File: config.mk
export PLATFORM = ihp-sg13g2
export DESIGN_NAME = vend_controller
export DESIGN_NICKNAME = d
export VERILOG_FILES = /design/src/rtl/vend_pkg.sv /design/src/rtl/change_dispenser.sv /design/src/rtl/vend_controller.sv
export SDC_FILE = /design/constraint.sdc
export NUM_CORES = 1
export LEC_CHECK = 0
export ABC_AREA = 0
export BUFFER_PORTS_ARGS = -buffer_cell sg13g2_buf_2
export CAP_MARGIN = 20
export CORE_ASPECT_RATIO = 1.75
export CORE_MARGIN = 18
export CORE_UTILIZATION = 39
export CTS_CLUSTER_SIZE = 4
export DETAILED_ROUTE_END_ITERATION = 16
export PLACE_DENSITY_LB_ADDON = 0.25
export SYNTH_ARGS = -nofsm -noshare
export SYNTH_HDL_FRONTEND = slang
export SYNTH_SLANG_ARGS = --single-unit
File: constraint.sdc
create_clock -name clk -period 3.7 [get_ports clk]
set_clock_uncertainty 0.1 [all_clocks]
set_input_delay 0.185 -clock clk [delete_from_list [all_inputs] [get_ports clk]]
set_output_delay 0.185 -clock clk [all_outputs]
set_load 0.02 [all_outputs]
File: src/rtl/vend_pkg.sv
// Shared encodings for the vending controller: coin codes, return-coin codes,
// nickel values and the controller state encoding.
package vend_pkg;

  typedef enum logic [2:0] {
    COIN_NICKEL  = 3'd0,
    COIN_DIME    = 3'd1,
    COIN_QUARTER = 3'd2,
    COIN_FIFTY   = 3'd3,
    COIN_DOLLAR  = 3'd4,
    COIN_FIVE    = 3'd5
  } coin_type_e;

  typedef enum logic [1:0] {
    RET_NICKEL  = 2'd0,
    RET_DIME    = 2'd1,
    RET_QUARTER = 2'd2,
    RET_DOLLAR  = 2'd3
  } ret_coin_e;

  typedef enum logic [1:0] {
    ST_IDLE   = 2'd0,
    ST_CREDIT = 2'd1,
    ST_CHANGE = 2'd2
  } state_e;

  localparam int unsigned VAL_NICKEL  = 1;
  localparam int unsigned VAL_DIME    = 2;
  localparam int unsigned VAL_QUARTER = 5;
  localparam int unsigned VAL_FIFTY   = 10;
  localparam int unsigned VAL_DOLLAR  = 20;
  localparam int unsigned VAL_FIVE    = 100;

  function automatic logic coin_legal(input logic [2:0] t);
    return t <= 3'd5;
  endfunction

  function automatic logic [6:0] coin_value(input logic [2:0] t);
    case (t)
      COIN_NICKEL:  return 7'(VAL_NICKEL);
      COIN_DIME:    return 7'(VAL_DIME);
      COIN_QUARTER: return 7'(VAL_QUARTER);
      COIN_FIFTY:   return 7'(VAL_FIFTY);
      COIN_DOLLAR:  return 7'(VAL_DOLLAR);
      COIN_FIVE:    return 7'(VAL_FIVE);
      default:      return 7'd0;
    endcase
  endfunction

endpackage

File: src/rtl/change_dispenser.sv
// Holds outstanding change and pays it out greedily, one coin per accepted handshake.
// done_o pulses on the handshake that empties the register.
module change_dispenser
  import vend_pkg::*;
#(
  parameter int unsigned W = 8
) (
  input  logic         clk,
  input  logic         rst,
  input  logic         load_i,
  input  logic [W-1:0] amount_i,
  input  logic         ret_ready_i,
  output logic         ret_valid_o,
  output logic [1:0]   ret_coin_o,
  output logic         done_o
);

  logic [W-1:0] change_q, change_d, coin_val;

  always_comb begin
    ret_coin_o = RET_NICKEL;
    coin_val   = W'(VAL_NICKEL);
    if (change_q >= W'(VAL_DOLLAR)) begin
      ret_coin_o = RET_DOLLAR;
      coin_val   = W'(VAL_DOLLAR);
    end else if (change_q >= W'(VAL_QUARTER)) begin
      ret_coin_o = RET_QUARTER;
      coin_val   = W'(VAL_QUARTER);
    end else if (change_q >= W'(VAL_DIME)) begin
      ret_coin_o = RET_DIME;
      coin_val   = W'(VAL_DIME);
    end

    ret_valid_o = change_q != '0;
    done_o      = ret_valid_o && ret_ready_i && (change_q == coin_val);

    change_d = change_q;
    if (load_i) begin
      change_d = amount_i;
    end else if (ret_valid_o && ret_ready_i) begin
      change_d = change_q - coin_val;
    end
  end

  always_ff @(posedge clk or posedge rst) begin
    if (rst) begin
      change_q <= '0;
    end else begin
      change_q <= change_d;
    end
  end

endmodule

File: src/rtl/vend_controller.sv
// Vending controller: per-slot price/stock tables, credit accumulation and selection.
// Change and refunds drain through change_dispenser one coin per cycle.
module vend_controller
  import vend_pkg::*;
#(
  parameter int unsigned NUM_SLOTS  = 9,
  parameter int unsigned PRICE_W    = 8,
  parameter int unsigned STOCK_W    = 4,
  parameter int unsigned MAX_CREDIT = 100,
  parameter logic [NUM_SLOTS*PRICE_W-1:0] INIT_PRICE = '0,
  parameter logic [STOCK_W-1:0]           INIT_STOCK = '0
) (
  input  logic                         clk,
  input  logic                         rst,
  input  logic                         coin_valid,
  input  logic [2:0]                   coin_type,
  output logic                         coin_ready,
  input  logic                         sel_valid,
  input  logic [$clog2(NUM_SLOTS)-1:0] sel_idx,
  input  logic                         cancel,
  input  logic                         cfg_we,
  input  logic [$clog2(NUM_SLOTS)-1:0] cfg_idx,
  input  logic [PRICE_W-1:0]           cfg_price,
  input  logic [STOCK_W-1:0]           cfg_stock,
  output logic                         cfg_err,
  output logic                         vend_valid,
  output logic [$clog2(NUM_SLOTS)-1:0] vend_idx,
  output logic                         sel_denied,
  output logic                         ret_valid,
  output logic [1:0]                   ret_coin,
  input  logic                         ret_ready,
  output logic [PRICE_W-1:0]           credit,
  output logic [NUM_SLOTS-1:0]         green_led,
  output logic [NUM_SLOTS-1:0]         red_led
);

  localparam int unsigned IDX_W = $clog2(NUM_SLOTS);

  state_e             state_q, state_d;
  logic [PRICE_W-1:0] credit_q, credit_d;
  logic [PRICE_W-1:0] price_q [NUM_SLOTS];
  logic [PRICE_W-1:0] price_d [NUM_SLOTS];
  logic [STOCK_W-1:0] stock_q [NUM_SLOTS];
  logic [STOCK_W-1:0] stock_d [NUM_SLOTS];
  logic               vend_valid_q, vend_valid_d;
  logic               sel_denied_q, sel_denied_d;
  logic               cfg_err_q, cfg_err_d;
  logic [IDX_W-1:0]   vend_idx_q, vend_idx_d;

  logic               chg_load, chg_done;
  logic [PRICE_W-1:0] chg_amount, coin_val, sel_price;
  logic [STOCK_W-1:0] sel_stock;
  logic [PRICE_W:0]   credit_sum;
  logic               sel_hit, sel_ok, cfg_hit;

  // Index decode by comparison so out-of-range indices never touch the tables.
  always_comb begin
    sel_hit   = 1'b0;
    cfg_hit   = 1'b0;
    sel_price = '0;
    sel_stock = '0;
    for (int i = 0; i < NUM_SLOTS; i++) begin
      if (sel_idx == IDX_W'(i)) begin
        sel_hit   = 1'b1;
        sel_price = price_q[i];
        sel_stock = stock_q[i];
      end
      if (cfg_idx == IDX_W'(i)) cfg_hit = 1'b1;
    end
    sel_ok     = sel_hit && (sel_price != '0) && (sel_stock != '0) && (credit_q >= sel_price);
    coin_val   = PRICE_W'(coin_value(coin_type));
    credit_sum = {1'b0, credit_q} + {1'b0, coin_val};
    coin_ready = (state_q != ST_CHANGE) && !cancel && !sel_valid;
  end

  always_comb begin
    state_d      = state_q;
    credit_d     = credit_q;
    price_d      = price_q;
    stock_d      = stock_q;
    vend_valid_d = 1'b0;
    vend_idx_d   = vend_idx_q;
    sel_denied_d = 1'b0;
    cfg_err_d    = 1'b0;
    chg_load     = 1'b0;
    chg_amount   = '0;

    case (state_q)
      ST_IDLE, ST_CREDIT: begin
        if (cancel) begin
          if (state_q == ST_CREDIT) begin
            chg_load   = 1'b1;
            chg_amount = credit_q;
            credit_d   = '0;
            state_d    = ST_CHANGE;
          end
        end else if (sel_valid) begin
          if (sel_ok) begin
            vend_valid_d = 1'b1;
            vend_idx_d   = sel_idx;
            credit_d     = '0;
            for (int i = 0; i < NUM_SLOTS; i++) begin
              if (sel_idx == IDX_W'(i) && stock_q[i] != '0) stock_d[i] = stock_q[i] - STOCK_W'(1);
            end
            if (credit_q != sel_price) begin
              chg_load   = 1'b1;
              chg_amount = credit_q - sel_price;
              state_d    = ST_CHANGE;
            end else begin
              state_d = ST_IDLE;
            end
          end else begin
            sel_denied_d = 1'b1;
          end
        end else if (coin_valid && coin_legal(coin_type)) begin
          if (credit_sum <= (PRICE_W+1)'(MAX_CREDIT)) begin
            credit_d = credit_sum[PRICE_W-1:0];
            state_d  = ST_CREDIT;
          end else begin
            chg_load   = 1'b1;
            chg_amount = coin_val;
            state_d    = ST_CHANGE;
          end
        end
      end
      ST_CHANGE: begin
        if (chg_done) state_d = (credit_q != '0) ? ST_CREDIT : ST_IDLE;
      end
      default: state_d = ST_IDLE;
    endcase

    if (cfg_we) begin
      if (state_q == ST_IDLE && cfg_hit) begin
        for (int i = 0; i < NUM_SLOTS; i++) begin
          if (cfg_idx == IDX_W'(i)) begin
            price_d[i] = cfg_price;
            stock_d[i] = cfg_stock;
          end
        end
      end else begin
        cfg_err_d = 1'b1;
      end
    end
  end

  always_ff @(posedge clk or posedge rst) begin
    if (rst) begin
      state_q      <= ST_IDLE;
      credit_q     <= '0;
      vend_valid_q <= 1'b0;
      vend_idx_q   <= '0;
      sel_denied_q <= 1'b0;
      cfg_err_q    <= 1'b0;
      for (int i = 0; i < NUM_SLOTS; i++) begin
        price_q[i] <= INIT_PRICE[i*PRICE_W +: PRICE_W];
        stock_q[i] <= INIT_STOCK;
      end
    end else begin
      state_q      <= state_d;
      credit_q     <= credit_d;
      vend_valid_q <= vend_valid_d;
      vend_idx_q   <= vend_idx_d;
      sel_denied_q <= sel_denied_d;
      cfg_err_q    <= cfg_err_d;
      price_q      <= price_d;
      stock_q      <= stock_d;
    end
  end

  change_dispenser #(.W(PRICE_W)) u_change (
    .clk         (clk),
    .rst         (rst),
    .load_i      (chg_load),
    .amount_i    (chg_amount),
    .ret_ready_i (ret_ready),
    .ret_valid_o (ret_valid),
    .ret_coin_o  (ret_coin),
    .done_o      (chg_done)
  );

  always_comb begin
    green_led = '0;
    red_led   = '0;
    for (int i = 0; i < NUM_SLOTS; i++) begin
      red_led[i]   = (price_q[i] == '0) || (stock_q[i] == '0);
      green_led[i] = !red_led[i] && (credit_q >= price_q[i]);
    end
  end

  assign credit     = credit_q;
  assign vend_valid = vend_valid_q;
  assign vend_idx   = vend_idx_q;
  assign sel_denied = sel_denied_q;
  assign cfg_err    = cfg_err_q;

endmodule
==> flow_metrics.env, run 1 <==
export IMPL_status="finished, violations left"
export IMPL_violations="max-fanout violations"
export IMPL_place_hpwl_mm=40.2
export IMPL_dr_pass1_iters=5
export IMPL_rows=73
export IMPL_portBuffers=66
export IMPL_cpMaxStageDelayCell="nor4_2"
export IMPL_drv_fanout=1
export IMPL_first_iter_violations=857
export IMPL_dieWidth_um=195
export IMPL_grtUsageTotal=0.107
export IMPL_wire_per_inst_um=37.7
export IMPL_worst_slew_pin_slew_ns=0.675
export IMPL_syn_area_um2=17200
export IMPL_grt_max_degree=17
export IMPL_r2r_slack_ns=0.87
export IMPL_grt_pass1_wl_mm=71.8
export IMPL_clock_latency_ns=0.39
export IMPL_switching_power_w=0.00267
export IMPL_die_h_um=314
export IMPL_drive_gt1_frac=0.104
export IMPL_holdWs_ns=0.0326
export IMPL_overflow=0
export IMPL_critPathRequiredTime_ns=3.86
export IMPL_hold_violations=0
export IMPL_start_kind="input pin"
export IMPL_core_area_um2=43700
export IMPL_crit_fanout=8
export IMPL_power_per_cell_area_nw_per_um2=402
export IMPL_post_route_min_period_ns=2.83
export IMPL_drc=0
export IMPL_yosys_top_cells_area="dfrbpq_1, mux2_1, o21ai_1"
export IMPL_tns_ns=0
export IMPL_synth_avg_cell_area_um2=14.6
export IMPL_start_util=0.395
export IMPL_diodes=0
export IMPL_ant_nets=0
export IMPL_period_share=0.765
export IMPL_yosysTopAreaCellShare=0.378
export IMPL_cp_end_kind="register"
export IMPL_grt_pass1_vias=8990
export IMPL_antenna_found_initial=0
export IMPL_yosysUniqueCellTypes=37
export IMPL_p_int_w=0.00513
export IMPL_final_setup_viol_count=0
export IMPL_cts_tree="built"
export IMPL_cts_max_path_buffers=3
export IMPL_dieArea_um2=61300
export IMPL_synth_top_area_cell="dfrbpq_1"
export IMPL_final_max_slew_viol_count=0
export IMPL_num_vias=9755
export IMPL_cts_sinks=133
export IMPL_ys_seq_elements=133
export IMPL_clock_fmax_mhz=353
export IMPL_areaGrowthSynthToFinish_pct=12.4
export IMPL_rsz0062_at_grt="false"
export IMPL_swShare=0.342
export IMPL_hold_class="in2async"
export IMPL_clkSlewWorstSetupHoldPaths_ns=0.03
export IMPL_power_w=0.00780
export IMPL_ioPinCount=67
export IMPL_syn_num_nets=1213
export IMPL_crit_chain="buf_2, buf_2, buf_1, and2_1, a22oi_1, nor2_1, nor4_2, a21o_1, nand4_1, a21o_1, a21o_1, buf_1, buf_1, nor4_2, mux2_1, mux2_1"
export IMPL_seqPwrFrac=0.431
export IMPL_drt_wl_total_mm=49.7
export IMPL_taps=0
export IMPL_fillers=2714
export IMPL_critical_path_class="in2reg"
export IMPL_numCtsBuffers=49
export IMPL_cts_resized=0
export IMPL_htree_levels=5
export IMPL_ir_worst_vdd_mv=8.53
export IMPL_syn_inst=1183
export IMPL_gp_congestion=0.576
export IMPL_drt_vias_per_instance=7.38
export IMPL_pwr_share_clk=0.236
export IMPL_ctsRootBufferMaster="buf_8"
export IMPL_power_leakage_nw=1620
export IMPL_yosysWarningCount=1
export IMPL_seq_area_frac_synth=0.378
export IMPL_nNetsFinal=1348
export IMPL_relSlewSlack=0.731
export IMPL_p_comb_frac=0.333
export IMPL_maxCapViolations=0
export IMPL_cp_arrival_ns=2.99
export IMPL_slowest_delay_ns=0.32
==> Yosys cell counts (all sizes together) <==
cell type	instances
and3	8
a221oi	26
nor2b	33
xnor2	26
nor4	40
mux2	87
dfrbpq	133
a22oi	41
nand3	44
or2	10
or3	6
mux4	2
a21o	23
and4	2
nor2	98
and2	20
inv	65
nand2b	32
nand2	104
xor2	7
nor3	33
nand4	19
buf	105
nand3b	10
or4	3
o21ai	112
a21oi	94
==> registers in the layout, summed over array words and instances (netlist names) <==
register           cells
price_q               72
stock_q               36
credit                 8
u_change.change_q      8
vend_idx               4
state_q                2
cfg_err                1
sel_denied             1
vend_valid             1
==> critical path: cells and delay by family <==
kind	cells	cell delay [ns]
AOI/OAI and AO/OA	4	0.71
buffers and inverters	5	0.80
muxes	2	0.32
and+or+nand+nor	5	0.96
==> final timing paths <==
kind,startpoint,end,cells past startpoint
min in group clk,cfg_idx[1],stock_q[11]$_DFF_PP0_,4
hold reg to reg,stock_q[35]$_DFF_PP0_,stock_q[35]$_DFF_PP0_,2
hold / removal,rst,stock_q[15]$_DFF_PP0_,2
setup reg to reg,price_q[9]$_DFFE_PP0P_,stock_q[10]$_DFF_PP0_,13
setup / recovery,sel_idx[1],stock_q[10]$_DFF_PP0_,16
max in group asynchronous,rst,u_change.change_q[1]$_DFFE_PP0P_,6
==> power groups by stage <==
| stage | clock network (W) | logic [W] | registers, W |
|---|---|---|---|
| floorplan | 0 | 0.00181 | 0.00310 |
| global placement | 0 | 0.00256 | 0.00337 |
| detailed placement | 0 | 0.00257 | 0.00337 |
| CTS | 0.00185 | 0.00260 | 0.00336 |
| global route | 0.00192 | 0.00285 | 0.00342 |
| finish | 0.00184 | 0.00260 | 0.00336 |
==> logic make-up after synthesis <==
logic type             share of synthesized area
buffers and inverters                     0.0818
AO/OA/AOI/OAI                              0.174
multiplexers                              0.0960
flip-flops                                 0.378
AND/OR/NAND/NOR                            0.243
XOR/XNOR                                  0.0278
==> per-stage QoR <==
step	instances	util	area [µm²]	setup slack, ns
floorplan	1183	-	17200	0.935
global placement	1251	0.402	17600	0.630
detailed placement	1251	0.402	17600	0.581
CTS	1321	0.443	19400	0.909
global route	1321	0.443	19400	0.694
finish	1321	0.443	19400	0.871
==> layout make-up <==
cell class	instances	area (µm²)	share of cell area
Clock inverter	5	27.2	0.00140
Multi-Input combinational cell	880	9320	0.481
Timing Repair Buffer	189	1650	0.0850
Clock buffer	49	1500	0.0776
Inverter	65	367	0.0189
Sequential cell	133	6520	0.336
==> layout by cell type (no fill, tap or decap), types with 31 or more instances in the layout <==
master,count
a21oi_1,92
a22oi_1,41
buf_1,104
buf_2,68
buf_8,33
dfrbpq_1,133
inv_1,69
mux2_1,87
nand2_1,104
nand2b_1,32
nand3_1,44
nor2_1,96
nor2b_1,32
nor4_1,31
o21ai_1,112
==> timing repair <==
item,4_1_cts,5_1_grt
hold buffers,16,0
endpoints found under the setup margin,0,0
setup buffers,0,0
hold endpoints to repair,35,0
==> per-layer routing <==
| metal | GRT usage | wire, µm |
|---|---|---|
| Metal2 | 0.302 | 25800 |
| Metal3 | 0.129 | 17400 |
| Metal4 | 0.0228 | 6490 |
| Metal5 | 0 | 48 |
No activity file was read; power rests on OpenSTA's default activity.
==> run 2: changes to the inputs <==
clock period = 2.6 ns   (was 3.7 ns; I/O delays follow)
==> flow_metrics.env, run 2 (synthesized netlist as in run 1, its figures left out) <==
export IMPL_status="finished, violations left"
export IMPL_violations="max-fanout violations"
export IMPL_r2r_cells=12
export IMPL_drv_fanout=1
export IMPL_start_kind="register"
export IMPL_grtUsageTotal=0.111
export IMPL_die_h_um=314
export IMPL_clkSlewWorstSetupHoldPaths_ns=0.03
export IMPL_top_register="price_q"
export IMPL_areaGrowthSynthToFinish_pct=16.7
export IMPL_cp_arrival_ns=2.17
export IMPL_wire_per_inst_um=36.4
export IMPL_drt_vias_per_instance=7.32
export IMPL_diodes=0
export IMPL_num_vias=10215
export IMPL_rsz0062_at_grt="false"
export IMPL_drive_gt1_frac=0.120
export IMPL_grt_max_degree=17
export IMPL_final_setup_viol_count=0
export IMPL_cts_tree="built"
export IMPL_crit_chain="inv_1, buf_1, buf_2, buf_1, nor2_1, o21ai_1, a221oi_1, a21oi_1, a21oi_1, o21ai_1, a21oi_1, buf_2"
export IMPL_drc=0
export IMPL_slowest_delay_ns=0.28
export IMPL_power_per_cell_area_nw_per_um2=560
export IMPL_first_iter_violations=860
export IMPL_gp_congestion=0.538
export IMPL_place_hpwl_mm=41.2
export IMPL_cp_end_kind="output pin"
export IMPL_hold_violations=0
export IMPL_layout_commonest_cell="buf_1"
export IMPL_start_util=0.395
export IMPL_reg_top3="price_q (72), stock_q (36)"
export IMPL_numCtsBuffers=49
export IMPL_layout_common_cells="buf_1, dfrbpq_1, o21ai_1"
export IMPL_layoutNonFillerInstCount=1396
export IMPL_ir_worst_vdd_mv=7.44
export IMPL_power_leakage_nw=1580
export IMPL_hold_class="in2reg"
export IMPL_fillers=2686
export IMPL_antenna_found_initial=0
export IMPL_critPathRequiredTime_ns=2.37
export IMPL_ioPinCount=67
export IMPL_nNetsFinal=1423
export IMPL_grt_pass1_wl_mm=74.0
export IMPL_crit_fanout=8
export IMPL_min_path_cells=4
export IMPL_core_area_um2=43700
export IMPL_dieWidth_um=195
export IMPL_portBuffers=66
export IMPL_clock_fmax_mhz=417
export IMPL_post_route_min_period_ns=2.40
export IMPL_maxCapViolations=0
export IMPL_fin_util=0.460
export IMPL_relSlewSlack=0.834
export IMPL_taps=0
export IMPL_period_share=0.923
export IMPL_clock_latency_ns=0.39
export IMPL_grt_pass1_vias=9367
export IMPL_power_w=0.0113
export IMPL_drt_wl_total_mm=50.9
export IMPL_cts_sinks=133
export IMPL_crit_path_frequent_cell="a21oi_1"
export IMPL_cpMaxStageDelayCell="dfrbpq_1"
export IMPL_rows=73
export IMPL_largest_reg_flops=72
export IMPL_worst_slew_pin_slew_ns=0.416
export IMPL_dr_pass1_iters=5
export IMPL_overflow=0
export IMPL_ctsRootBufferMaster="buf_8"
export IMPL_dieArea_um2=61300
export IMPL_dpl_cell_count=1318
export IMPL_critical_path_class="reg2out"
export IMPL_htree_levels=5
export IMPL_ant_nets=0
export IMPL_cts_max_path_buffers=3
export IMPL_cts_setup_buffers=0
export IMPL_final_max_slew_viol_count=0
## run 2: cell types whose count changed in the layout (fill, tap and decap cells not counted), moves of 3 or more
cell / previous run / this run
inv_1: 69 / 66
dlygate4sd3_1: 16 / 24
a21oi_2: 2 / 5
buf_8: 33 / 36
buf_1: 104 / 149
inv_2: 0 / 3
a21oi_1: 92 / 89
buf_2: 68 / 85
## run 2: timing repair
| action | 4_1_cts | 5_1_grt |
|---|---|---|
| hold endpoints to repair | 61 | 0 |
| gates resized for setup | 4 | 13 |
| hold buffers | 24 | 0 |
| pin swaps | 0 | 3 |
| setup endpoints to repair | 5 | 8 |
## run 2: final timing paths
kind	from	to	slack [ns]
worst max-delay path	credit[3]$_DFFE_PP0P_	green_led[4]	0.20
worst min-delay path	cfg_idx[2]	stock_q[26]$_DFF_PP0_	0.09
worst max register to register	stock_q[20]$_DFF_PP0_	u_change.change_q[4]$_DFFE_PP0P_	0.22
worst min register to register	stock_q[35]$_DFF_PP0_	stock_q[35]$_DFF_PP0_	0.19
max in group asynchronous	rst	price_q[13]$_DFFE_PP0P_	1.26
min in group asynchronous	rst	price_q[48]$_DFFE_PP0P_	0.32
## run 2: per-stage QoR
step | TNS [ns] | hold WS [ns] | instance area [µm²] | worst slack, ns
global route | 0 | 0.0878 | 20100 | 0.00211
floorplan | 0 | 0.117 | 17200 | 0.442
detailed placement | -0.0450 | 0.184 | 18100 | -0.0450
finish | 0 | 0.0921 | 20100 | 0.201
global placement | -0.0256 | 0.181 | 18100 | -0.0256
CTS | 0 | 0.0524 | 20100 | 0.0171
## run 2: layer usage
layer / global-route usage / vias to the layer above / wire length (µm)
Metal1: - / 4711 / -
Metal2: 0.317 / 4839 / 26200
Metal3: 0.127 / 662 / 17300
Metal4: 0.0260 / 3 / 7340
Metal5: 0 / - / 41
## run 2: cell type report
class	instances	area (µm²)	share of cell area
inverters	65	372	0.0185
clock inverters	5	27.2	0.00135
flip-flops and latches	133	6520	0.324
repair buffers	264	2360	0.117
multi-input cells	880	9340	0.464
clock buffers	49	1500	0.0748
## run 2: worst max-delay path, delay by kind of cell, from the launching register on
kind	cells	cell delay, ns
AOI/OAI and AO/OA	6	0.75
buffers and inverters	5	0.64
DFF	1	0.28
and+or+nand+nor	1	0.12
## run 2: where the power goes
group          total (W)  internal [W]  switching (W)
clock network    0.00261       0.00183       0.000778
logic            0.00399       0.00163        0.00237
registers        0.00466       0.00397       0.000690
total             0.0113       0.00742        0.00383
==> run 3: changes to the inputs <==
SETUP_SLACK_MARGIN = 0.4   (was default)
==> flow_metrics.env, run 3 (synthesized netlist as in run 1, its figures left out) <==
export IMPL_relSlewSlack=0.834
export IMPL_post_route_min_period_ns=2.26
export IMPL_htree_levels=5
export IMPL_dieArea_um2=61300
export IMPL_drv_fanout=1
export IMPL_areaGrowthSynthToFinish_pct=22.3
export IMPL_layout_common_cells="buf_1, dfrbpq_1, o21ai_1"
export IMPL_min_path_cells=4
export IMPL_cts_max_path_buffers=3
export IMPL_crit_fanout=5
export IMPL_reg2reg_to="u_change.change_q[0]$_DFFE_PP0P_"
export IMPL_hold_violations=0
export IMPL_portBuffers=66
export IMPL_antenna_found_initial=0
export IMPL_overflow=0
export IMPL_rsz0062_at_grt="true"
export IMPL_final_setup_viol_count=0
export IMPL_violations="max-fanout violations"
export IMPL_grt_max_degree=17
export IMPL_taps=0
export IMPL_first_iter_violations=963
export IMPL_multi_input_area_um2=9540
export IMPL_crit_chain="mux2_1, or2_1, a22oi_1, a21o_1, a21o_1, nand4_1, a21o_1, a21o_2, buf_4, buf_8, buf_8, o21ai_1, nor3_2, nor3_1"
export IMPL_clock_fmax_mhz=443
export IMPL_wire_per_inst_um=35.9
export IMPL_worst_slew_pin_slew_ns=0.417
export IMPL_holdWs_ns=0.0634
export IMPL_layout_commonest_cell="buf_1"
export IMPL_nNetsFinal=1472
export IMPL_maxCapViolations=0
export IMPL_fin_util=0.483
export IMPL_postLayoutCellArea_um2=21100
export IMPL_cpMaxStageDelayCell="a21o_2"
export IMPL_num_vias=10414
export IMPL_critical_path_class="reg2reg"
export IMPL_clock_latency_ns=0.39
export IMPL_r2r_cells=14
export IMPL_r2r_slack_ns=0.34
export IMPL_core_area_um2=43700
export IMPL_reg_top3="price_q (72), stock_q (36)"
export IMPL_power_per_cell_area_nw_per_um2=559
export IMPL_critPathRequiredTime_ns=2.76
export IMPL_status="finished, violations left"
export IMPL_dieWidth_um=195
export IMPL_critPathBufInv=3
export IMPL_gp_congestion=0.538
export IMPL_placed_area_um2=18100
export IMPL_hold_path_endpoint="credit[1]$_DFFE_PP0P_"
export IMPL_start_kind="register"
export IMPL_hp_start="coin_type[0]"
export IMPL_final_max_slew_viol_count=0
export IMPL_numCtsBuffers=49
export IMPL_grtUsageTotal=0.111
export IMPL_dr_pass1_iters=5
export IMPL_power_w=0.0118
export IMPL_diodes=0
export IMPL_hold_class="in2reg"
export IMPL_crit_family="compound AO/OA/AOI/OAI gates"
export IMPL_grt_pass1_vias=9439
export IMPL_drt_vias_per_instance=7.21
export IMPL_cp_arrival_ns=2.42
export IMPL_power_leakage_nw=1540
export IMPL_start_util=0.395
export IMPL_ctsRootBufferMaster="buf_8"
export IMPL_cp_end_kind="register"
export IMPL_r2r_start="price_q[56]$_DFFE_PP0P_"
export IMPL_cts_tree="built"
export IMPL_cts_sinks=133
export IMPL_die_h_um=314
export IMPL_largest_reg_flops=72
export IMPL_rows=73
export IMPL_ir_worst_vdd_mv=11.5
export IMPL_period_share=0.868
export IMPL_slowest_delay_ns=0.23
export IMPL_crit_path_frequent_cell="a21o_1"
export IMPL_drc=0
export IMPL_drive_gt1_frac=0.161
export IMPL_clkSlewWorstSetupHoldPaths_ns=0.03
export IMPL_drt_wl_total_mm=51.9
export IMPL_ioPinCount=67
export IMPL_fillers=2640
export IMPL_ant_nets=0
export IMPL_register_area_um2=6530
export IMPL_top_register="price_q"
export IMPL_place_hpwl_mm=41.2
export IMPL_grt_pass1_wl_mm=74.5
## run 3: cell types whose count changed in the layout (fill, tap and decap cells not counted), sizes merged
cell / previous run / this run
buf: 289 / 338
## run 3: how the worst max path moves through the flow
stage	startpoint	end	slack, ns	depth (start not counted)
3_5_place_dp	sel_idx[1]	u_change.change_q[4]$_DFFE_PP0P_	-0.05	16
6_report	price_q[56]$_DFFE_PP0P_	u_change.change_q[0]$_DFFE_PP0P_	0.34	14
2_1_floorplan	sel_idx[3]	stock_q[6]$_DFF_PP0_	0.44	16
3_3_place_gp	sel_idx[1]	u_change.change_q[4]$_DFFE_PP0P_	-0.03	16
4_1_cts	credit[0]$_DFFE_PP0P_	green_led[4]	0.35	14
5_1_grt	credit[1]$_DFFE_PP0P_	green_led[0]	0.21	15
## run 3: routing by layer
layer,GRT usage,part of all wire,vias to the layer above,routed length (µm)
Metal1,-,-,4807,-
Metal2,0.320,0.52,4944,26800
Metal3,0.127,0.34,658,17500
Metal4,0.0259,0.15,5,7650
Metal5,0,0.00048,-,25
## run 3: layout make-up
class | count | area share
Clock buffer | 49 | 0.0713
Clock inverter | 5 | 0.00129
Multi-Input combinational cell | 880 | 0.452
Sequential cell | 133 | 0.310
Inverter | 65 | 0.0184
Timing Repair Buffer | 313 | 0.147
## run 3: repair_timing
item,CTS,global route
hold endpoints to repair,61,0
setup buffers,14,35
endpoints found under the setup margin,48,67
gates resized for setup,58,52
hold buffers,24,0
pin swaps,33,64
## run 3: worst reg2reg max path, stage by stage, from the launching register on
cell and delay, ns:
dfrbpq_1 0.19, mux2_1 0.12, or2_1 0.10, a22oi_1 0.13, a21o_1 0.18, a21o_1 0.14
nand4_1 0.16, a21o_1 0.17, a21o_2 0.23, buf_4 0.12, buf_8 0.07, buf_8 0.07
o21ai_1 0.18, nor3_2 0.08, nor3_1 0.09
## run 3: through the flow
step	worst slack [ns]	std cells	TNS [ns]
global route	0.211	1445	0
global placement	-0.0256	1318	-0.0256
floorplan	0.442	1183	0
detailed placement	-0.0450	1318	-0.0450
finish	0.344	1445	0
CTS	0.346	1410	0
## run 3: report_power, final
part | switching [W] | total [W] | internal [W]
clock | 0.000781 | 0.00261 | 0.00183
combinational | 0.00253 | 0.00450 | 0.00197
sequential | 0.000692 | 0.00467 | 0.00397
total | 0.00401 | 0.0118 | 0.00777
